==> config.mk <==
export PLATFORM = asap7
export DESIGN_NAME = i2c_line_filter
export DESIGN_NICKNAME = d
export VERILOG_FILES = /design/src/rtl/i2c_line_filter.sv
export SDC_FILE = /design/constraint.sdc
export NUM_CORES = 1
export LEC_CHECK = 0
export BUFFER_PORTS_ARGS = -buffer_cell BUFx4_ASAP7_75t_R
export CAP_MARGIN = 40
export CORE_UTILIZATION = 40
export CORNER = WC
export CTS_BUF_LIST = BUFx2_ASAP7_75t_R BUFx4_ASAP7_75t_R BUFx8_ASAP7_75t_R
export CTS_CLUSTER_DIAMETER = 15
export DETAILED_ROUTE_END_ITERATION = 8
export GPL_TIMING_DRIVEN = 0
export PLACE_DENSITY = 0.71
export SLEW_MARGIN = 20
export SYNTH_ARGS = -nofsm -noshare
export SYNTH_HDL_FRONTEND = slang
export SYNTH_SLANG_ARGS = --single-unit
==> constraint.sdc <==
# times in ps, capacitances in fF
create_clock -name clk -period 1335 [get_ports clk]
set_input_delay 267 -clock clk [delete_from_list [all_inputs] [get_ports clk]]
set_output_delay 267 -clock clk [all_outputs]
set_load 2 [all_outputs]
==> src/rtl/i2c_line_filter.sv <==
// I2C pad front end: two-flop synchronisers, per-line persistence filters,
// SCL edge and START/STOP strobes, and a saturating rejected-glitch counter.
module i2c_line_filter #(
   parameter int FILTER_CYCLES = 4,
   parameter int GCNT_W        = 8
) (
   input  logic              clk,
   input  logic              rst,
   input  logic              scl_in,
   input  logic              sda_in,
   input  logic              glitch_clr,
   output logic              scl_filt,
   output logic              sda_filt,
   output logic              scl_rise,
   output logic              scl_fall,
   output logic              start_det,
   output logic              stop_det,
   output logic [GCNT_W-1:0] glitch_cnt
);

   localparam logic [3:0]      CNT_LAST  = 4'(FILTER_CYCLES - 1);
   localparam logic [GCNT_W:0] GCNT_MAX  = {1'b0, {GCNT_W{1'b1}}};
   localparam logic [GCNT_W:0] GCNT_ZERO = {(GCNT_W+1){1'b0}};

   logic              scl_meta_q, scl_meta_d;
   logic              scl_sync_q, scl_sync_d;
   logic              sda_meta_q, sda_meta_d;
   logic              sda_sync_q, sda_sync_d;
   logic              scl_filt_q, scl_filt_d;
   logic              sda_filt_q, sda_filt_d;
   logic              scl_prev_q, scl_prev_d;
   logic              sda_prev_q, sda_prev_d;
   logic [3:0]        scl_cnt_q, scl_cnt_d;
   logic [3:0]        sda_cnt_q, sda_cnt_d;
   logic [GCNT_W-1:0] glitch_cnt_q, glitch_cnt_d;
   logic              scl_glitch_s;
   logic              sda_glitch_s;
   logic [GCNT_W:0]   glitch_sum_s;

   // Synchroniser chains and one-cycle-delayed copies of the filtered levels.
   always_comb begin
      scl_meta_d = scl_in;
      scl_sync_d = scl_meta_q;
      sda_meta_d = sda_in;
      sda_sync_d = sda_meta_q;
      scl_prev_d = scl_filt_q;
      sda_prev_d = sda_filt_q;
   end

   // SCL persistence filter; an aborted pending change is a glitch.
   always_comb begin
      scl_filt_d   = scl_filt_q;
      scl_cnt_d    = scl_cnt_q;
      scl_glitch_s = 1'b0;
      if (scl_sync_q == scl_filt_q) begin
         scl_cnt_d    = 4'd0;
         scl_glitch_s = (scl_cnt_q != 4'd0);
      end else if (scl_cnt_q == CNT_LAST) begin
         scl_filt_d = scl_sync_q;
         scl_cnt_d  = 4'd0;
      end else begin
         scl_cnt_d = scl_cnt_q + 4'd1;
      end
   end

   // SDA persistence filter, same rule as SCL.
   always_comb begin
      sda_filt_d   = sda_filt_q;
      sda_cnt_d    = sda_cnt_q;
      sda_glitch_s = 1'b0;
      if (sda_sync_q == sda_filt_q) begin
         sda_cnt_d    = 4'd0;
         sda_glitch_s = (sda_cnt_q != 4'd0);
      end else if (sda_cnt_q == CNT_LAST) begin
         sda_filt_d = sda_sync_q;
         sda_cnt_d  = 4'd0;
      end else begin
         sda_cnt_d = sda_cnt_q + 4'd1;
      end
   end

   // Glitch counter: clear wins over same-cycle events; sum is one bit wider to catch overflow.
   always_comb begin
      glitch_sum_s = {1'b0, glitch_cnt_q}
                   + {{GCNT_W{1'b0}}, scl_glitch_s}
                   + {{GCNT_W{1'b0}}, sda_glitch_s};
      glitch_cnt_d = glitch_cnt_q;
      if (glitch_clr) begin
         glitch_cnt_d = GCNT_ZERO[GCNT_W-1:0];
      end else if (glitch_sum_s > GCNT_MAX) begin
         glitch_cnt_d = GCNT_MAX[GCNT_W-1:0];
      end else begin
         glitch_cnt_d = glitch_sum_s[GCNT_W-1:0];
      end
   end

   // State registers; reset restores an idle (high) bus with no pending change.
   always_ff @(posedge clk or posedge rst) begin
      if (rst) begin
         scl_meta_q   <= 1'b1;
         scl_sync_q   <= 1'b1;
         sda_meta_q   <= 1'b1;
         sda_sync_q   <= 1'b1;
         scl_filt_q   <= 1'b1;
         sda_filt_q   <= 1'b1;
         scl_prev_q   <= 1'b1;
         sda_prev_q   <= 1'b1;
         scl_cnt_q    <= 4'd0;
         sda_cnt_q    <= 4'd0;
         glitch_cnt_q <= GCNT_ZERO[GCNT_W-1:0];
      end else begin
         scl_meta_q   <= scl_meta_d;
         scl_sync_q   <= scl_sync_d;
         sda_meta_q   <= sda_meta_d;
         sda_sync_q   <= sda_sync_d;
         scl_filt_q   <= scl_filt_d;
         sda_filt_q   <= sda_filt_d;
         scl_prev_q   <= scl_prev_d;
         sda_prev_q   <= sda_prev_d;
         scl_cnt_q    <= scl_cnt_d;
         sda_cnt_q    <= sda_cnt_d;
         glitch_cnt_q <= glitch_cnt_d;
      end
   end

   // Strobes decode flop outputs only; a simultaneous SCL change masks START/STOP.
   assign scl_filt   = scl_filt_q;
   assign sda_filt   = sda_filt_q;
   assign scl_rise   = scl_filt_q & ~scl_prev_q;
   assign scl_fall   = ~scl_filt_q & scl_prev_q;
   assign start_det  = ~sda_filt_q & sda_prev_q & scl_filt_q & scl_prev_q;
   assign stop_det   = sda_filt_q & ~sda_prev_q & scl_filt_q & scl_prev_q;
   assign glitch_cnt = glitch_cnt_q;

endmodule

==> results of run 1 <==
[area by class of cell]
type | count | area share
flip-flops and latches | 24 | 0.422
multi-input cells | 62 | 0.305
repair buffers | 18 | 0.0900
well taps | 46 | 0.0623
tie cells | 24 | 0.0487
inverters | 19 | 0.0393
clock buffers | 4 | 0.0183
plain buffers | 3 | 0.0135
[power groups by stage]
stage	clock, mW	combinational [mW]	sequential [mW]
4_1_cts	0.00876	0.0229	0.0216
3_3_place_gp	0	0.0223	0.0220
2_1_floorplan	0	0.0167	0.0216
5_1_grt	0.00920	0.0238	0.0219
3_5_place_dp	0	0.0228	0.0221
6_report	0.00859	0.0226	0.0216
[synth_stat cells]
library cell / n
AND2x2: 5
AND3x1: 7
AND4x1: 4
AO21x1: 1
AOI21x1: 10
BUFx2: 2
BUFx6f: 1
DFFASRHQNx1: 24
FAx1: 1
INVx1: 19
NAND2x1: 1
NOR2x1: 10
OA211x2: 1
OA21x2: 4
OAI21x1: 2
OR2x2: 1
OR3x1: 4
OR4x1: 3
OR4x2: 2
TIEHIx1: 1
XNOR2x2: 2
XOR2x2: 4
[state kept, by name, indices dropped and copies added (netlist names)]
register / cells
glitch_cnt: 8
scl_cnt_q: 4
scl_filt: 1
scl_meta_q: 1
scl_prev_q: 1
scl_sync_q: 1
sda_cnt_q: 4
sda_filt: 1
sda_meta_q: 1
sda_prev_q: 1
sda_sync_q: 1
[routing by layer]
layer	vias to the layer above	GRT usage	wire length [um]
M7	-	0	0
M6	0	0	0
M5	0	0.0250	11
M4	11	0.0185	20
M3	48	0.0944	128
M2	576	0.107	99
M1	415	-	-
[cell families after synthesis]
group,after synthesis,synth area share
buffers and inverters,22,0.0667
flip-flops,24,0.540
XOR/XNOR,6,0.0571
adder cells (fa/ha/maj),1,0.0121
other,1,0.00260
AO/OA/AOI/OAI,18,0.119
AND/OR/NAND/NOR,37,0.202
[per-stage QoR]
stage	cells	area, um2
floorplan	132	17.8
global placement	195	20.9
detailed placement	196	21.1
CTS	200	21.5
global route	200	21.5
finish	200	21.5
[worst paths after layout]
kind / from / end / cells after the start
worst min-delay path: sda_meta_q$_DFF_PP1_ / sda_sync_q$_DFF_PP1_ / 1
min in group asynchronous: rst / sda_cnt_q[3]$_DFF_PP0_ / 2
max in group asynchronous: rst / sda_filt$_DFFE_PP1P_ / 3
worst min register to register: sda_meta_q$_DFF_PP1_ / sda_sync_q$_DFF_PP1_ / 1
worst max-delay path: scl_filt$_DFFE_PP1P_ / scl_rise / 3
worst max register to register: sda_filt$_DFFE_PP1P_ / glitch_cnt[3]$_DFF_PP0_ / 6
[worst max-delay path, cell delays in order, from the launching register on]
cell and delay [ps]:
DFFASRHQNx1 129, INVx1 47, AND2x2 40, BUFx4 35
==> flow_summary.json, run 1 <==
{
  "outcome": "finished clean",
  "clk_pin_slew_worst_paths_ps": 61,
  "p_leak_nw": 227,
  "timing.final.setup_violations": 0,
  "number_of_buffers_added_for_setup_after_cts": 0,
  "grt_pass1_wl_um": 436,
  "die-width_um": 8.49,
  "postSynthCellCount": 109,
  "design_power_total_mw": 0.0528,
  "fillCellCount": 204,
  "post_cts_resized": 0,
  "cts_root_buffer": "BUFx2",
  "total_of_warnings_raised_by_yosys": 1,
  "antenna_violating_nets_post_route": 0,
  "worstMarginPinSlew_ps": 116,
  "internal_power_mw": 0.0337,
  "die_h_um": 8.49,
  "layout_min_cycle_time_ps": 590,
  "worstSkewPairLatency_ps": 73,
  "avgRoutedWirePerCell_um": 1.31,
  "detail_route.drc_violations": 0,
  "post_route_cells_drive_above_1_share": 0.292,
  "cp_capture_type": "primary output",
  "dpl_worst_slack_ps": 828,
  "num_cts_buffers": 3,
  "critical_path_peak_fanout": 4,
  "yosys_register_bits": 24,
  "num_vias": 1050,
  "final_critical_path_setup_slack_ps": 745,
  "synth.distinct_cells": 22,
  "power.switching_fraction": 0.358,
  "htree_levels": 1,
  "timing.hold.ws_ps": 67.6,
  "synth_top_cell_by_area": "DFFASRHQNx1",
  "finalWeightedCongestion": 0.487,
  "grt_setup_unrepaired": "no",
  "holdBufCountCts": 0,
  "number_of_global_route_vias_before_repair": 979,
  "io_buffers": 17,
  "power_frac_clock": 0.163,
  "worstHoldPathType": "register to register",
  "die_area_um2": 72.0,
  "worst_voltage_drop_across_the_vdd_grid_mv": 0.700,
  "start_util": 0.422,
  "mostFrequentLayoutCells": "DFFASRHQNx1 (24), TIEHIx1 (24), INVx1 (18), BUFx4 (17)",
  "syn2layout_area_growth_pct": 27.9,
  "track_usage": 0.0496,
  "power.combinational.fraction": 0.428,
  "fin_util": 0.540,
  "synth_top_area_frac": 0.540,
  "timing.critical_path.arrival_ps": 323,
  "ff_latch_area_um2": 9.10,
  "multi_input_comb_area_um2": 6.58,
  "path_class": "register to primary output",
  "largest_net_degree_at_the_start_of_global_routing": 16,
  "crit_path_start_kind": "register",
  "yosysSeqAreaShare": 0.540,
  "required_ps": 1068,
  "max_slew_margin": 0.639,
  "num_antenna_cells": 0,
  "cts.sinks": 24,
  "timing.final.hold_violations": 0,
  "clock_tree_from_tritoncts": "built",
  "timing.clock.skew_ps": 8.13,
  "post-route-period-util": 0.442,
  "ctsLongestPathBuffers": 2,
  "wirelength_um": 261,
  "core_region_area_um2": 39.9,
  "r2r_slack_ps": 821,
  "ys_top_cells_by_area": "DFFASRHQNx1 (54%), AOI21x1 (6.9%), NOR2x1 (5.2%)",
  "setup_tns_ps": 0,
  "std_cell_rows": 23,
  "via_per_inst": 5.25,
  "nets": 161,
  "global_route.overflow_total": 0,
  "synthesis.area_um2": 16.8,
  "pin_count": 19,
  "detailed_router_iteration_count_before_antenna_repair": 2,
  "max_cap_violations": 0,
  "netSwitchingPower_mw": 0.0189,
  "power.sequential.fraction": 0.409,
  "detailed_placer_s_ending_hpwl_um": 208,
  "drt_iter0_drc": 13,
  "slew_violations": 0,
  "p_per_area_nw_per_um2": 2450,
  "postSynthAreaPerCell_um2": 0.154,
  "timing.fmax_ghz": 1.69
}
Power figures use the tool's default switching activity.
==> run 2: changes to the inputs <==
--- a/config.mk
+++ b/config.mk
@@ -5,6 +5,7 @@
 export SDC_FILE = /design/constraint.sdc
 export NUM_CORES = 1
 export LEC_CHECK = 0
+export ABC_AREA = 1
 export BUFFER_PORTS_ARGS = -buffer_cell BUFx4_ASAP7_75t_R
 export CAP_MARGIN = 40
 export CORE_UTILIZATION = 40
==> constraint.sdc (replaced) <==
# times in ps, capacitances in fF
create_clock -name clk -period 555 [get_ports clk]
set_input_delay 111 -clock clk [delete_from_list [all_inputs] [get_ports clk]]
set_output_delay 111 -clock clk [all_outputs]
set_load 2 [all_outputs]
==> run 2 against run 1 <==
Against the previous run:
- setup slack lost 690 ps
- worst hold slack lost 24 ps
- cell count grew 1.5%
- global-route usage shrank 0.69 points
- largest cell class unchanged
==> flow_summary.json, run 2 <==
{
  "outcome": "finished clean",
  "hold_depth": 1,
  "r2r-end": "glitch_cnt[5]$_DFF_PP0_",
  "detailed_router_iteration_count_before_antenna_repair": 2,
  "p_leak_nw": 227,
  "detail_route.drc_violations": 0,
  "core_region_area_um2": 42.3,
  "grt_pass1_wl_um": 418,
  "critical_path.slowest_cell": "DFFASRHQNx1",
  "cp_slowest_stage_delay_ps": 115,
  "cts.sinks": 24,
  "yosys_register_bits": 24,
  "synth_top_area_frac": 0.521,
  "io_buffers": 17,
  "r2r_slack_ps": 59,
  "largest_register_ff_count": 8,
  "max_slew_margin": 0.636,
  "postSynthAreaPerCell_um2": 0.157,
  "setup_tns_ps": 0,
  "wirelength_um": 241,
  "clk_pin_slew_worst_paths_ps": 56,
  "worstHoldPathType": "primary input to register",
  "number_of_global_route_vias_before_repair": 997,
  "num_cts_buffers": 3,
  "worst_voltage_drop_across_the_vdd_grid_mv": 1.24,
  "path_class": "register to register",
  "timing.final.setup_violations": 0,
  "num_antenna_cells": 0,
  "timing.final.hold_violations": 0,
  "fin_util": 0.520,
  "grt_setup_unrepaired": "no",
  "synth.distinct_cells": 23,
  "grt.m4_usage": 0.0165,
  "crit_path_start_kind": "register",
  "postSynth.topFlopCell": "DFFASRHQNx1",
  "largest_net_degree_at_the_start_of_global_routing": 16,
  "yosysSeqAreaShare": 0.521,
  "critical_path_peak_fanout": 5,
  "clock_tree_from_tritoncts": "built",
  "pin_count": 19,
  "post_route_cells_drive_above_1_share": 0.290,
  "timing.hold.ws_ps": 44.0,
  "timing.fmax_ghz": 2.01,
  "global_route.usage.m3": 0.0882,
  "synthTopCellsByCount": "DFFASRHQNx1 (24), INVx1 (19), NAND2x1 (10), AOI21x1 (9)",
  "drt_iter0_drc": 19,
  "max_cap_violations": 0,
  "layout_min_cycle_time_ps": 496,
  "synth_top_cell_by_area": "DFFASRHQNx1",
  "required_ps": 599,
  "synthMostInstantiatedCell": "DFFASRHQNx1",
  "ctsLongestPathBuffers": 2,
  "cts_root_buffer": "BUFx2",
  "mostFrequentLayoutCells": "DFFASRHQNx1 (24), TIEHIx1 (24), INVx1 (18), BUFx4 (17), NAND2x1 (10)",
  "ys_top_cells_by_area": "DFFASRHQNx1 (52%), AOI21x1 (6.0%), NAND2x1 (5.0%)",
  "antenna_violating_nets_post_route": 0,
  "async_flop_share": 1.00,
  "die_area_um2": 74.0,
  "synthesis.area_um2": 17.5,
  "worstSkewPairLatency_ps": 68,
  "total_of_warnings_raised_by_yosys": 1,
  "critical_path.cell_chain": "XOR2x2 -> INVx1 -> OA21x2 -> FAx1 -> NOR2x2 -> NAND2x2 -> NOR2x2 -> NAND2x1 -> OA21x2",
  "timing.critical_path.arrival_ps": 540,
  "start_util": 0.412,
  "syn2layout_area_growth_pct": 26.2,
  "p_per_area_nw_per_um2": 5070,
  "post-route-period-util": 0.895,
  "slew_violations": 0,
  "nets": 163,
  "finalWeightedCongestion": 0.502,
  "design_power_total_mw": 0.112,
  "via_per_inst": 5.09,
  "gr-max-usage-layer": "M2",
  "avgRoutedWirePerCell_um": 1.19,
  "num_vias": 1034,
  "cp_capture_type": "register",
  "worst_r2r_startpoint": "sda_filt$_DFFE_PP1P_",
  "holdBufCountCts": 0,
  "htree_levels": 1,
  "worst_hold_path.endpoint": "scl_meta_q$_DFF_PP1_",
  "detailed_placer_s_ending_hpwl_um": 204,
  "post_cts_resized": 0,
  "std_cell_rows": 24,
  "global_route.usage.m2": 0.0904,
  "timing.clock.skew_ps": 6.41,
  "postSynthCellCount": 111,
  "reg2reg_depth": 9,
  "die-width_um": 8.61,
  "hold_path.startpoint": "scl_in",
  "number_of_buffers_added_for_setup_after_cts": 0,
  "track_usage": 0.0428,
  "global_route.overflow_total": 0,
  "worstMarginPinSlew_ps": 116,
  "die_h_um": 8.61
}
## run 2: critical path: cells and delay by family, from the launching register on
kind	cells	cell delay, ps
AO/OA/AOI/OAI	2	65
XOR/XNOR	1	70
adder cells (fa/ha/maj)	1	66
buffers and inverters	1	15
flip-flops	1	115
AND/OR/NAND/NOR	4	139
## run 2: cells by family (layout without fill, tap and decap cells)
kind of cell,count (synthesis),count (layout),synth area share
AND/OR/NAND/NOR,37,37,0.220
flip-flops,24,24,0.521
buffers and inverters,23,44,0.0685
AO/OA/AOI/OAI,19,19,0.121
XOR/XNOR,6,6,0.0551
adder cells (fa/ha/maj),1,1,0.0117
other,1,24,0.00251
## run 2: metal layers
metal | wire length (um) | share of wire
M5 | 4 | 0.017
M4 | 24 | 0.10
M6 | 0 | 0
M3 | 121 | 0.50
M7 | 0 | 0
M2 | 91 | 0.38
## run 2: report_power, final
part / leakage (nW) / internal (mW) / switching [mW]
clock: 2.83 / 0.00440 / 0.0105
combinational: 174 / 0.0248 / 0.0237
sequential: 49.7 / 0.0407 / 0.00727
## run 2: worst max-delay path by stage
stage / cells past startpoint / slack, ps / startpoint / to
after floorplan: 9 / 87 / scl_filt$_DFFE_PP1P_ / glitch_cnt[5]$_DFF_PP0_
after global placement: 9 / 68 / sda_filt$_DFFE_PP1P_ / glitch_cnt[5]$_DFF_PP0_
after detailed placement: 9 / 60 / sda_filt$_DFFE_PP1P_ / glitch_cnt[5]$_DFF_PP0_
after CTS: 9 / 52 / sda_filt$_DFFE_PP1P_ / glitch_cnt[5]$_DFF_PP0_
after global routing: 9 / 42 / sda_filt$_DFFE_PP1P_ / glitch_cnt[5]$_DFF_PP0_
final: 9 / 59 / sda_filt$_DFFE_PP1P_ / glitch_cnt[5]$_DFF_PP0_
## run 2: final cells by class
cell class	instances	area, um2
fill	226	20.3
sequential	24	9.10
timing repair buffer	18	1.94
tie	24	1.05
clock buffer	3	0.219
tap	48	1.40
buffer	1	0.0729
multi-input combinational	63	7.12
inverter	22	1.14
## run 2: metrics by stage
step                cells  area [um2]  setup slack (ps)
floorplan             134        18.5              86.7
global placement      199        21.6              67.8
detailed placement    200        21.8              59.6
CTS                   203        22.0              51.7
global route          203        22.0              41.7
finish                203        22.0              58.5
==> run 3: changes to the inputs <==
--- a/config.mk
+++ b/config.mk
@@ -5,7 +5,7 @@
 export SDC_FILE = /design/constraint.sdc
 export NUM_CORES = 1
 export LEC_CHECK = 0
-export ABC_AREA = 1
+export ABC_AREA = 0
 export BUFFER_PORTS_ARGS = -buffer_cell BUFx4_ASAP7_75t_R
 export CAP_MARGIN = 40
 export CORE_UTILIZATION = 40
@@ -15,6 +15,7 @@
 export DETAILED_ROUTE_END_ITERATION = 8
 export GPL_TIMING_DRIVEN = 0
 export PLACE_DENSITY = 0.71
+export RECOVER_POWER = 25
 export SLEW_MARGIN = 20
 export SYNTH_ARGS = -nofsm -noshare
 export SYNTH_HDL_FRONTEND = slang
==> run 3 against run 2 <==
Against the previous run:
- clock skew grew 1.7 ps
- fmax fell by 3.4%
- global-route usage is 0.69 points higher
- highest routed layer unchanged
- combinational power is 10% higher
- clock-buffer cell count is 1 higher
- sequential power is 8.1% higher
- first-iteration DRC count is 32% lower
- setup slack got worse by 18 ps
- cell count shrank 1.5%
- routed wire length up 7.9%
==> flow_summary.json, run 3 (synthesis gave the netlist of run 1 again) <==
{
  "outcome": "finished clean",
  "layout_min_cycle_time_ps": 514,
  "worstHoldPathType": "primary input to register",
  "netSwitchingPower_mw": 0.0453,
  "holdBufCountCts": 0,
  "largest_register_ff_count": 8,
  "critical_path.slowest_cell": "DFFASRHQNx1",
  "critical-path-top-delay-family": "simple AND/OR/NAND/NOR gates",
  "detailed_placer_s_ending_hpwl_um": 208,
  "track_usage": 0.0496,
  "global_route.overflow_total": 0,
  "worstMarginPinSlew_ps": 139,
  "cts.sinks": 24,
  "io_buffers": 17,
  "grt_pass1_wl_um": 436,
  "detail_route.drc_violations": 0,
  "drt_iter0_drc": 13,
  "num_antenna_cells": 0,
  "die_h_um": 8.49,
  "mostFrequentLayoutCells": "DFFASRHQNx1 (24), TIEHIx1 (24), INVx1 (19), BUFx4 (17)",
  "path_class": "register to register",
  "critPathBufInv": 0,
  "required_ps": 599,
  "die_area_um2": 72.0,
  "hold_depth": 1,
  "die-width_um": 8.49,
  "max_cap_violations": 0,
  "slew_violations": 0,
  "ctsLongestPathBuffers": 2,
  "critical_path_peak_fanout": 7,
  "finalWeightedCongestion": 0.487,
  "post_cts_resized": 0,
  "hold_path.startpoint": "scl_in",
  "timing.final.setup_violations": 0,
  "worst_hold_path.endpoint": "scl_meta_q$_DFF_PP1_",
  "power.switching_fraction": 0.359,
  "core_region_area_um2": 39.9,
  "crit_path_frequent_cell": "OR4x2",
  "cp_capture_type": "register",
  "cts_root_buffer": "BUFx2",
  "r2r_slack_ps": 41,
  "setup_tns_ps": 0,
  "clock_tree_from_tritoncts": "built",
  "worst_voltage_drop_across_the_vdd_grid_mv": 1.68,
  "number_of_global_route_vias_before_repair": 979,
  "num_cts_buffers": 3,
  "detailed_router_iteration_count_before_antenna_repair": 2,
  "p_per_area_nw_per_um2": 5900,
  "power_frac_clock": 0.164,
  "timing.fmax_ghz": 1.95,
  "nets": 161,
  "grt_setup_unrepaired": "no",
  "worst_r2r_startpoint": "sda_filt$_DFFE_PP1P_",
  "r2r-end": "glitch_cnt[3]$_DFF_PP0_",
  "clk_pin_slew_worst_paths_ps": 61,
  "crit_path_start_kind": "register",
  "power.combinational.fraction": 0.426,
  "number_of_buffers_added_for_setup_after_cts": 0,
  "timing.clock.skew_ps": 8.13,
  "critical_path.cell_chain": "XOR2x2 -> NOR2x1 -> FAx1 -> OR4x2 -> OR4x2 -> AOI21x1",
  "timing.critical_path.arrival_ps": 558,
  "wirelength_um": 260,
  "htree_levels": 1,
  "syn2layout_area_growth_pct": 27.0,
  "reg2reg_depth": 6,
  "std_cell_rows": 23,
  "timing.final.hold_violations": 0,
  "power.sequential.fraction": 0.411,
  "avgRoutedWirePerCell_um": 1.30,
  "max_slew_margin": 0.565,
  "post-route-period-util": 0.926,
  "num_vias": 1050,
  "cp_slowest_stage_delay_ps": 126,
  "worstSkewPairLatency_ps": 73,
  "antenna_violating_nets_post_route": 0,
  "largest_net_degree_at_the_start_of_global_routing": 16,
  "internal_power_mw": 0.0807,
  "pin_count": 19,
  "p_leak_nw": 223,
  "timing.hold.ws_ps": 38.0,
  "start_util": 0.422,
  "via_per_inst": 5.25,
  "post_route_cells_drive_above_1_share": 0.286
}
run 3: cell count changes in the layout (fill, tap and decap cells not counted), sizes merged, moves of 2 or more:
cell	delta
NAND2	-10
OR4	+5
AND4	+4
NAND3	-4
BUF	+3
INV	-3
OAI21	-2
OR3	+2
run 3: layer usage:
metal  track usage  up-vias  routed length [um]
M1               -      415                   -
M2           0.107      576                 100
M3          0.0944       48                 128
M4          0.0185       11                  20
M5          0.0250        0                  11
M6               0        0                   0
M7               0        -                   0
run 3: through the flow:
step | utilization | instances | setup WS [ps] | area (um2) | total power, mW
finish | 0.536 | 200 | 41.0 | 21.4 | 0.126
global route | 0.536 | 200 | 27.5 | 21.4 | 0.131
CTS | 0.540 | 200 | 36.5 | 21.5 | 0.128
detailed placement | 0.530 | 196 | 48.1 | 21.1 | 0.107
global placement | 0.524 | 195 | 49.1 | 20.9 | 0.106
floorplan | - | 132 | 72.7 | 17.8 | 0.0920
run 3: how the worst max path moves through the flow:
stage                                    start                       to  slack [ps]  cells after the start
after global routing      sda_filt$_DFFE_PP1P_  glitch_cnt[3]$_DFF_PP0_          27                      6
after floorplan           sda_filt$_DFFE_PP1P_  glitch_cnt[0]$_DFF_PP0_          73                      6
after CTS                 sda_filt$_DFFE_PP1P_  glitch_cnt[3]$_DFF_PP0_          36                      6
after detailed placement  sda_filt$_DFFE_PP1P_  glitch_cnt[3]$_DFF_PP0_          48                      6
final                     sda_filt$_DFFE_PP1P_  glitch_cnt[3]$_DFF_PP0_          41                      6
after global placement    sda_filt$_DFFE_PP1P_  glitch_cnt[0]$_DFF_PP0_          49                      6
run 3: power groups by stage:
stage | combinational, mW | sequential (mW) | clock [mW]
floorplan | 0.0401 | 0.0519 | 0
detailed placement | 0.0545 | 0.0530 | 0
global route | 0.0567 | 0.0526 | 0.0221
global placement | 0.0535 | 0.0528 | 0
CTS | 0.0548 | 0.0520 | 0.0211
finish | 0.0538 | 0.0519 | 0.0206
run 3: area by class of cell:
| cell class | instances | area [um2] |
|---|---|---|
| Clock buffer | 4 | 0.394 |
| Timing Repair Buffer | 18 | 1.81 |
| Sequential cell | 24 | 9.10 |
| Tie cell | 24 | 1.05 |
| Tap cell | 46 | 1.34 |
| Buffer | 3 | 0.292 |
| Fill cell | 208 | 18.5 |
| Inverter | 19 | 0.831 |
| Multi-Input combinational cell | 62 | 6.58 |
